### src/rtl/fractal_sync_rsp_tx.sv
// Downstream response transmitter of a fractal sync node.
// Responses coming down the tree are buffered in a small FIFO. Each buffered
// response is forked onto the left/south port, the right/north port, or both,
// as selected by its sync-direction field (2'b10 LS, 2'b01 RN, 2'b11 both).
// An entry whose direction is 2'b00 is discarded and flagged on drop_o.
//
// Ports:
//   clk_i, rst_ni            clock, asynchronous active-low reset
//   rsp_*_i / rsp_ready_o    incoming response (valid/ready)
//   ls_*                     left/south child response (valid/ready)
//   rn_*                     right/north child response (valid/ready)
//   drop_o                   one-cycle pulse when an sd=2'b00 entry is discarded
//   empty_o, full_o          buffer status
module fractal_sync_rsp_tx #(
  parameter int unsigned LVL_WIDTH  = 2,
  parameter int unsigned ID_WIDTH   = 2,
  parameter int unsigned FIFO_DEPTH = 2
) (
  input  logic                 clk_i,
  input  logic                 rst_ni,
  input  logic                 rsp_valid_i,
  output logic                 rsp_ready_o,
  input  logic [LVL_WIDTH-1:0] rsp_level_i,
  input  logic [ID_WIDTH-1:0]  rsp_id_i,
  input  logic [1:0]           rsp_sd_i,
  input  logic                 rsp_error_i,
  output logic                 ls_valid_o,
  input  logic                 ls_ready_i,
  output logic [LVL_WIDTH-1:0] ls_level_o,
  output logic [ID_WIDTH-1:0]  ls_id_o,
  output logic                 ls_error_o,
  output logic                 rn_valid_o,
  input  logic                 rn_ready_i,
  output logic [LVL_WIDTH-1:0] rn_level_o,
  output logic [ID_WIDTH-1:0]  rn_id_o,
  output logic                 rn_error_o,
  output logic                 drop_o,
  output logic                 empty_o,
  output logic                 full_o
);

  localparam int unsigned PTR_W = (FIFO_DEPTH > 1) ? $clog2(FIFO_DEPTH) : 1;
  localparam int unsigned CNT_W = $clog2(FIFO_DEPTH + 1);
  localparam int unsigned ENT_W = LVL_WIDTH + ID_WIDTH + 3;
  localparam logic [PTR_W-1:0] PTR_LAST = PTR_W'(FIFO_DEPTH - 1);
  localparam logic [CNT_W-1:0] CNT_FULL = CNT_W'(FIFO_DEPTH);

  // Entry layout: {level, id, sd, error}
  logic [ENT_W-1:0] mem_q [FIFO_DEPTH];
  logic [PTR_W-1:0] wr_ptr_q, wr_ptr_d, rd_ptr_q, rd_ptr_d;
  logic [CNT_W-1:0] cnt_q, cnt_d;
  // Pending fork mask [ls, rn]; loaded_q says the mask belongs to the head.
  logic [1:0]       mask_q, mask_d;
  logic             loaded_q, loaded_d;

  logic [ENT_W-1:0]     head;
  logic [LVL_WIDTH-1:0] head_level;
  logic [ID_WIDTH-1:0]  head_id;
  logic [1:0]           head_sd;
  logic                 head_error;
  logic                 push, pop;
  logic [1:0]           hs;

  assign head       = mem_q[rd_ptr_q];
  assign head_error = head[0];
  assign head_sd    = head[2:1];
  assign head_id    = head[3 +: ID_WIDTH];
  assign head_level = head[3 + ID_WIDTH +: LVL_WIDTH];

  assign full_o      = (cnt_q == CNT_FULL);
  assign empty_o     = (cnt_q == '0);
  assign rsp_ready_o = !full_o;
  assign ls_valid_o  = mask_q[1];
  assign rn_valid_o  = mask_q[0];
  // A loaded head with an empty mask can only come from sd=2'b00.
  assign drop_o      = loaded_q && (mask_q == 2'b00);

  // Data is gated by valid so idle ports read as zero.
  assign ls_level_o = mask_q[1] ? head_level : '0;
  assign ls_id_o    = mask_q[1] ? head_id    : '0;
  assign ls_error_o = mask_q[1] & head_error;
  assign rn_level_o = mask_q[0] ? head_level : '0;
  assign rn_id_o    = mask_q[0] ? head_id    : '0;
  assign rn_error_o = mask_q[0] & head_error;

  always_comb begin
    push     = rsp_valid_i && !full_o;
    hs       = {mask_q[1] & ls_ready_i, mask_q[0] & rn_ready_i};
    pop      = loaded_q && ((mask_q & ~hs) == 2'b00);
    mask_d   = mask_q & ~hs;
    loaded_d = loaded_q;
    if (pop) begin
      // Leave one idle cycle before the next head is forked.
      loaded_d = 1'b0;
      mask_d   = 2'b00;
    end else if (!loaded_q) begin
      if (!empty_o) begin
        loaded_d = 1'b1;
        mask_d   = head_sd;
      end else if (push) begin
        // Head becomes valid on this write: take its sd straight from the input
        // so the response is visible the cycle after the push.
        loaded_d = 1'b1;
        mask_d   = rsp_sd_i;
      end
    end

    wr_ptr_d = wr_ptr_q;
    if (push) wr_ptr_d = (wr_ptr_q == PTR_LAST) ? '0 : wr_ptr_q + PTR_W'(1);
    rd_ptr_d = rd_ptr_q;
    if (pop) rd_ptr_d = (rd_ptr_q == PTR_LAST) ? '0 : rd_ptr_q + PTR_W'(1);

    cnt_d = cnt_q;
    if (push && !pop)      cnt_d = cnt_q + CNT_W'(1);
    else if (!push && pop) cnt_d = cnt_q - CNT_W'(1);
  end

  always_ff @(posedge clk_i or negedge rst_ni) begin
    if (!rst_ni) begin
      wr_ptr_q <= '0;
      rd_ptr_q <= '0;
      cnt_q    <= '0;
      mask_q   <= 2'b00;
      loaded_q <= 1'b0;
    end else begin
      wr_ptr_q <= wr_ptr_d;
      rd_ptr_q <= rd_ptr_d;
      cnt_q    <= cnt_d;
      mask_q   <= mask_d;
      loaded_q <= loaded_d;
    end
  end

  // Storage needs no reset: nothing is read unless the count says it was written.
  always_ff @(posedge clk_i) begin
    if (push) mem_q[wr_ptr_q] <= {rsp_level_i, rsp_id_i, rsp_sd_i, rsp_error_i};
  end

endmodule
### config.mk
export PLATFORM = asap7
export DESIGN_NAME = fractal_sync_rsp_tx
export DESIGN_NICKNAME = d
export VERILOG_FILES = /design/src/rtl/fractal_sync_rsp_tx.sv
export SDC_FILE = /design/constraint.sdc
export NUM_CORES = 1
export LEC_CHECK = 0
export ABC_CLOCK_PERIOD_IN_PS = 840
export BUFFER_PORTS_ARGS = -buffer_cell BUFx2_ASAP7_75t_R
export CORE_MARGIN = 2
export CORE_UTILIZATION = 58
export CORNER = WC
export DETAILED_ROUTE_END_ITERATION = 7
export HOLD_SLACK_MARGIN = 2.0
export PLACE_DENSITY = 0.9
export RECOVER_POWER = 25
export SLEW_MARGIN = 5
export SYNTH_ARGS = -nofsm -noshare
export SYNTH_HDL_FRONTEND = slang
export SYNTH_SLANG_ARGS = --single-unit
### constraint.sdc
# times in ps, capacitances in fF
create_clock -name clk_i -period 840 [get_ports clk_i]
set_clock_uncertainty 5 [all_clocks]
set_input_delay 126 -clock clk_i [delete_from_list [all_inputs] [get_ports clk_i]]
set_output_delay 126 -clock clk_i [all_outputs]
set_load 10 [all_outputs]
==> results of run 1 <==
## flip-flops by register name, summed over array words and instances (netlist names)
| register | flops |
|---|---|
| mem_q | 14 |
| cnt_q | 2 |
| mask_q | 2 |
| loaded_q | 1 |
| rd_ptr_q | 1 |
| wr_ptr_q | 1 |
## metrics by stage
stage	total power, W	hold WS [ps]	setup slack, ps	instances
after floorplan	0.0001559	89.02	402.5	126
final	0.0001763	32.96	286.0	185
after detailed placement	0.0001667	92.86	378.4	181
after CTS	0.0001770	32.84	286.9	185
after global routing	0.0001820	29.21	268.8	185
after global placement	0.0001653	91.49	389.0	181
## routing by layer
layer / track usage (%) / part of all wire, % / up-vias
M1: - / - / 438
M2: 8.935 / 41 / 552
M3: 7.665 / 45 / 43
M4: 1.862 / 6.4 / 20
M5: 2.262 / 6.8 / 0
M6: 0 / 0 / 0
M7: 0 / 0 / -
## cell families after synthesis
group | count (synthesis) | synth area share, %
compound gates | 36 | 23.66
xor+xnor | 3 | 3.003
flops | 21 | 42.04
simple gates | 40 | 22.20
buf+inv | 19 | 8.826
other cells | 1 | 0.2730
## final timing paths
kind                                    end  slack, ps  cells after the start
min in group clk_i              mem_q[0][0]         74                      2
worst min-delay path              mask_q[0]         33                      1
worst max-delay path             rn_error_o        286                      4
worst max register to register     cnt_q[1]        487                      4
worst min register to register  mem_q[1][2]         93                      2
max in group asynchronous          rd_ptr_q        772                      1
## cell type report
type,count,share of cell area (%)
inverter,11,2.882
timing repair buffer,27,10.51
tie,7,1.636
multi-input combinational,79,41.82
tap,36,5.607
clock inverter,1,0.3894
clock buffer,3,1.168
sequential,21,35.98
## cells in the final DEF, fill, tap and decap left out, drive strengths merged, types with 4 or more instances in the layout
cell type,instances
AND2,9
AND3,4
AO21,19
BUF,30
DFFASRHQN,7
DFFHQN,14
INV,12
NAND2,8
NOR2,19
OA21,8
TIEHI,7
## worst register-to-register path, stage delays in order, from the launching register on
cell and delay, ps:
DFFASRHQNx1 157, OAI22x1 51, NOR2x1 54, AO21x1 40
AO21x1 30
## synth_stat cells, types with 2 or more instances
library cell,number,area (µm²)
AND2x2,9,0.7873
AND3x1,4,0.3499
AO21x1,16,1.400
AO21x2,3,0.3062
AOI21x1,2,0.2333
BUFx3,5,0.4374
BUFx6f,3,0.4374
DFFASRHQNx1,7,2.654
DFFHQNx1,14,4.082
INVx1,9,0.3937
NAND2x1,7,0.6124
NOR2x1,19,1.662
OA211x2,2,0.2333
OA21x2,8,0.8165
XOR2x2,2,0.3208
## power groups by stage
stage	sequential (W)	clock [W]	combinational [W]
floorplan	0.0000525	0	0.000103
global placement	0.0000595	0	0.000106
detailed placement	0.0000597	0	0.000107
CTS	0.0000588	0.0000109	0.000107
global route	0.0000599	0.0000116	0.000110
finish	0.0000588	0.0000109	0.000107
==> reports/metrics.yaml, run 1 <==
global_routing:
  grt_max_degree: 15
  grt_overflow: 0
  grtUsageTotal_pct: 4.217
  grt_pass1_wl_um: 481
  grt_pass1_vias: 1031
clocking:
  hold_buffers: 0
  numCtsBuffers: 3
  clkSinkCount: 21
  cts.reportedPaths.clkPinSlew_ps: 60
  htree_levels: 1
  clk_latency_ps: 72
  root_buffer: "BUFx2"
  cts.repair.resized: 0
  cts_setup_buffers: 0
  ctsLongestPathBuffers: 2
  cts_tree: "built"
setup_path:
  cp_slowest_stage_delay_ps: 142
  timing.rr.start: "mask_q[1]"
  required_ps: 709
  cp-end-kind: "output port"
  cp_max_fo: 9
  critical_path_class: "flop to output port"
  critical_path.top_delay_family: "flip-flops"
  cp_slowest_cell: "DFFASRHQNx1"
  path_cells: "INVx1, AO21x1, NOR2x1, BUFx2"
  path_buf_inv: 2
  crit_start: "rd_ptr_q"
  start_kind: "flop"
  cp_data_arrival_time_ps: 423
layout:
  antennaDiodeCount: 0
  final_nets: 162
  area_delta_synth_final_pct: 16.84
  stdcell_area_um2: 18.72
  final_core_util_pct: 74.31
  drive_gt1_share_pct: 40.27
  multi_input_area_um2: 7.829
  fillers: 137
  regArea_um2: 6.736
synth:
  synth_async_sr_flop_share_pct: 33.33
  synthCells: 120
  synth.avg_cell_area_um2: 0.1335
  ys_seq_area_share_pct: 42.04
  yosysWarnings: 1
  synth_ff_type: "DFFHQNx1"
  syn-cell-area_um2: 16.02
  synth-seq-cells: 21
  synth_cell_type_count: 25
floorplanning:
  rows: 18
  start_util_pct: 63.60
  die_area_um2: 85.67
  die_y_um: 9.256
  core_um2: 25.19
  io_pins: 28
  die_w_um: 9.256
power:
  power.density_nw_per_um2: 9418
  p_int_w: 0.00008906
  irDropWorstVdd_v: 0.004404
  switchingPower_w: 0.00008707
  power_leakage_nw: 187.7
  sw_frac_of_total_pct: 49.38
  clkPwrFrac_pct: 6.2
  pwr-share-seq_pct: 33.4
  combinationalPowerShare_pct: 60.5
hold_path:
  hold_class: "input port to asynchronous set/reset pin"
timing:
  layout_min_cycle_time_ps: 554.0
  slew_headroom_pct: 53.84
  finalCritPeriodShare_pct: 65.95
  worst_pin_slew_ps: 147.7
  finalHoldViolations: 0
  setup_viol: 0
  fin_tns_setup_ps: 0
  rsz0062_at_grt: "no"
  fmax_ghz: 1.805
  drv_slew: 0
route:
  vias: 1053
  postRouteAntennaNets: 0
  wl_m4_um: 19
  wl_m3_um: 134
  drc_errors: 0
  postRouteWirelength_um: 296
  routed_via_density: 5.692
  first_pass_iters: 2
  post_drt_wl_per_cell_um: 1.600
  wirelength_m2_um: 122
  drt-initial-drc-count: 47
status:
  run_status: "complete, no violations"
place:
  dpl.hpwl_um: 236.4
  place_area_um2: 18.43
  port-buffer-count: 27
  gp_congestion: 0.4960
job:
  cap_viol_max_count: 0
Note: power is estimated with default switching activity, not from simulation.
==> run 2: changes to the inputs <==
--- a/config.mk
+++ b/config.mk
@@ -5,14 +5,15 @@
 export SDC_FILE = /design/constraint.sdc
 export NUM_CORES = 1
 export LEC_CHECK = 0
-export ABC_CLOCK_PERIOD_IN_PS = 840
+export ABC_AREA = 1
+export ABC_CLOCK_PERIOD_IN_PS = 480
 export BUFFER_PORTS_ARGS = -buffer_cell BUFx2_ASAP7_75t_R
 export CORE_MARGIN = 2
-export CORE_UTILIZATION = 58
+export CORE_UTILIZATION = 49
 export CORNER = WC
 export DETAILED_ROUTE_END_ITERATION = 7
 export HOLD_SLACK_MARGIN = 2.0
-export PLACE_DENSITY = 0.9
+export PLACE_DENSITY = 0.82
 export RECOVER_POWER = 25
 export SLEW_MARGIN = 5
 export SYNTH_ARGS = -nofsm -noshare
==> constraint.sdc (replaced) <==
# times in ps, capacitances in fF
create_clock -name clk_i -period 480 [get_ports clk_i]
set_clock_uncertainty 5 [all_clocks]
set_input_delay 72 -clock clk_i [delete_from_list [all_inputs] [get_ports clk_i]]
set_output_delay 72 -clock clk_i [all_outputs]
set_load 10 [all_outputs]
==> run 2 against run 1 <==
Non-clock buffer count is 10 higher. Via count is 8.6% higher. Clock power is 74% higher. Utilization is 12 points lower. Synthesized area is 6.1% higher. Die area is 14% higher. Register-to-register slack worse by 430 ps. First-iteration DRC count is 72% lower. Critical path depth stayed put. Global-route usage is 0.29 points lower. Critical endpoint unchanged. Largest power group unchanged.
==> reports/metrics.yaml, run 2 <==
synth:
  synth_async_sr_flop_share_pct: 33.33
  ys_top_cells_by_count: "NAND2x1, NOR2x1, DFFHQNx1"
  syn-cell-area_um2: 17.00
  yosysWarnings: 1
  synth_ff_type: "DFFHQNx1"
  ys_seq_area_share_pct: 39.62
  synth-seq-cells: 21
  yosysMostFrequentCell: "NAND2x1"
  synth_top_area_share_pct: 24.01
  synth_cell_type_count: 24
  synth.avg_cell_area_um2: 0.1308
  synthCells: 130
  yosys-top-cells-area: "DFFHQNx1, DFFASRHQNx1, NAND2x1, NOR2x1, OA21x2"
  yosysTopAreaCell: "DFFHQNx1"
global_routing:
  grt_pass1_vias: 1118
  grtUsageTotal_pct: 3.924
  grt_max_degree: 14
  grt_overflow: 0
  grt_pass1_wl_um: 507
floorplanning:
  rows: 21
  io_pins: 28
  die_y_um: 9.890
  core_um2: 33.07
  die_area_um2: 97.81
  die_w_um: 9.890
  start_util_pct: 51.41
clocking:
  numCtsBuffers: 3
  cts_tree: "built"
  clkSinkCount: 21
  htree_levels: 1
  root_buffer: "BUFx2"
  ctsLongestPathBuffers: 2
  cts.reportedPaths.clkPinSlew_ps: 58
  clk_latency_ps: 72
place:
  gp_congestion: 0.4727
  dpl.hpwl_um: 249.1
  port-buffer-count: 27
  dpl.cell_count: 201
  place_worst_setup_slack_ps: 74.36
power:
  irDropWorstVdd_v: 0.01119
  power_leakage_nw: 201.6
  power.density_nw_per_um2: 16170
setup_path:
  reg2reg_to: "mem_q[1][6]"
  reg2reg_setup_slack_ps: 59
  rr_worst_depth: 5
  cp_max_fo: 8
  timing.rr.start: "cnt_q[1]"
  required_ps: 403
  critical_path.endpoint: "rn_error_o"
  crit_start: "rd_ptr_q"
  start_kind: "flop"
  cp-end-kind: "output port"
  critical_path_class: "flop to output port"
  cp_data_arrival_time_ps: 382
timing:
  layout_min_cycle_time_ps: 459.0
  finalHoldViolations: 0
  worst_pin_slew_ps: 173.4
  fin_tns_setup_ps: 0
  drv_slew: 0
  fmax_ghz: 2.179
  setup_ws_ps: 20.99
  finalCritPeriodShare_pct: 95.63
  slew_headroom_pct: 45.81
  setup_viol: 0
  rsz0062_at_grt: "no"
layout:
  layout_commonest_cell: "BUFx2"
  largest-register: "mem_q"
  drive_gt1_share_pct: 38.60
  final_nets: 184
  antennaDiodeCount: 0
  final_cell_mix: "BUFx2, NAND2x1, NOR2x1, DFFHQNx1"
  final_core_util_pct: 62.48
  area_delta_synth_final_pct: 21.53
  reg.largest.list: "mem_q x14, cnt_q x2, mask_q x2"
  largest_reg_flops: 14
  fin_cells: 213
  fillers: 181
route:
  first_pass_iters: 2
  wirelength_m2_um: 132
  drt-initial-drc-count: 13
  routed_via_density: 5.371
  postRouteWirelength_um: 305
  post_drt_wl_per_cell_um: 1.432
  wl_m3_um: 133
  vias: 1144
  wl_m4_um: 26
  drc_errors: 0
  postRouteAntennaNets: 0
job:
  cap_viol_max_count: 0
hold_path:
  hold_class: "input port to asynchronous set/reset pin"
status:
  run_status: "complete, no violations"
-- run 2: final cells by class --
cell class                 instances  area [µm²]  area share [%]
tap                               42       1.225           5.928
inverter                          15      0.7290           3.529
timing repair buffer              37       2.697           13.06
multi-input combinational         87       8.675           41.99
clock buffer                       3      0.2187           1.059
clock inverter                     1     0.07290          0.3529
tie                                7      0.3062           1.482
sequential                        21       6.736           32.60
-- run 2: worst min-delay path by stage --
stage,start,end,cells after the start,slack (ps)
2_1_floorplan,rst_ni,cnt_q[0],0,39
6_report,rst_ni,rd_ptr_q,3,18
5_1_grt,rst_ni,rd_ptr_q,3,13
3_5_place_dp,rst_ni,cnt_q[1],1,69
3_3_place_gp,rst_ni,cnt_q[1],1,69
4_1_cts,rst_ni,rd_ptr_q,3,17
-- run 2: kinds of logic (layout without fill, tap and decap cells) --
kind of cell,after synthesis,after routing,share of synthesized area [%]
simple gates,51,51,27.87
flops,21,21,39.62
other cells,1,7,0.2573
xor+xnor,3,3,2.830
compound gates,33,33,20.33
buf+inv,21,56,9.091
-- run 2: worst max-delay path: stages, from the launching register on --
cell and delay [ps]:
DFFASRHQNx1 134, INVx2 50, AO21x1 49, NOR2x1 19
BUFx2 57
-- run 2: report_power, final --
group	internal, W	total (W)	switching (W)	leakage [nW]
sequential	0.0000766	0.0000946	0.0000179	62.1
combinational	0.0000786	0.000220	0.000142	136
clock	0.00000582	0.0000190	0.0000132	3.89
total	0.000161	0.000334	0.000173	202
-- run 2: routing by layer --
layer	part of all wire, %	up-vias	track usage, %
M2	43	579	8.708
M6	0	0	0
M4	8.5	20	1.721
M7	0	-	0
M3	44	61	7.332
M5	4.3	0	1.459
M1	-	484	-
-- run 2: stage by stage --
stage | hold WS [ps] | total power (W) | cell area [µm²]
after floorplan | 38.75 | 0.0002897 | 17.26
after global placement | 69.29 | 0.0003118 | 19.79
after detailed placement | 69.47 | 0.0003135 | 19.79
after CTS | 16.78 | 0.0003319 | 20.31
after global routing | 13.49 | 0.0003469 | 20.66
final | 18.49 | 0.0003340 | 20.66
-- run 2: what timing repair did --
item                                   CTS  global route
hold buffers                             3             0
setup buffers                            0             5
setup endpoints to repair               10            11
endpoints found under the hold margin    7             0
gates resized for setup                  1             0
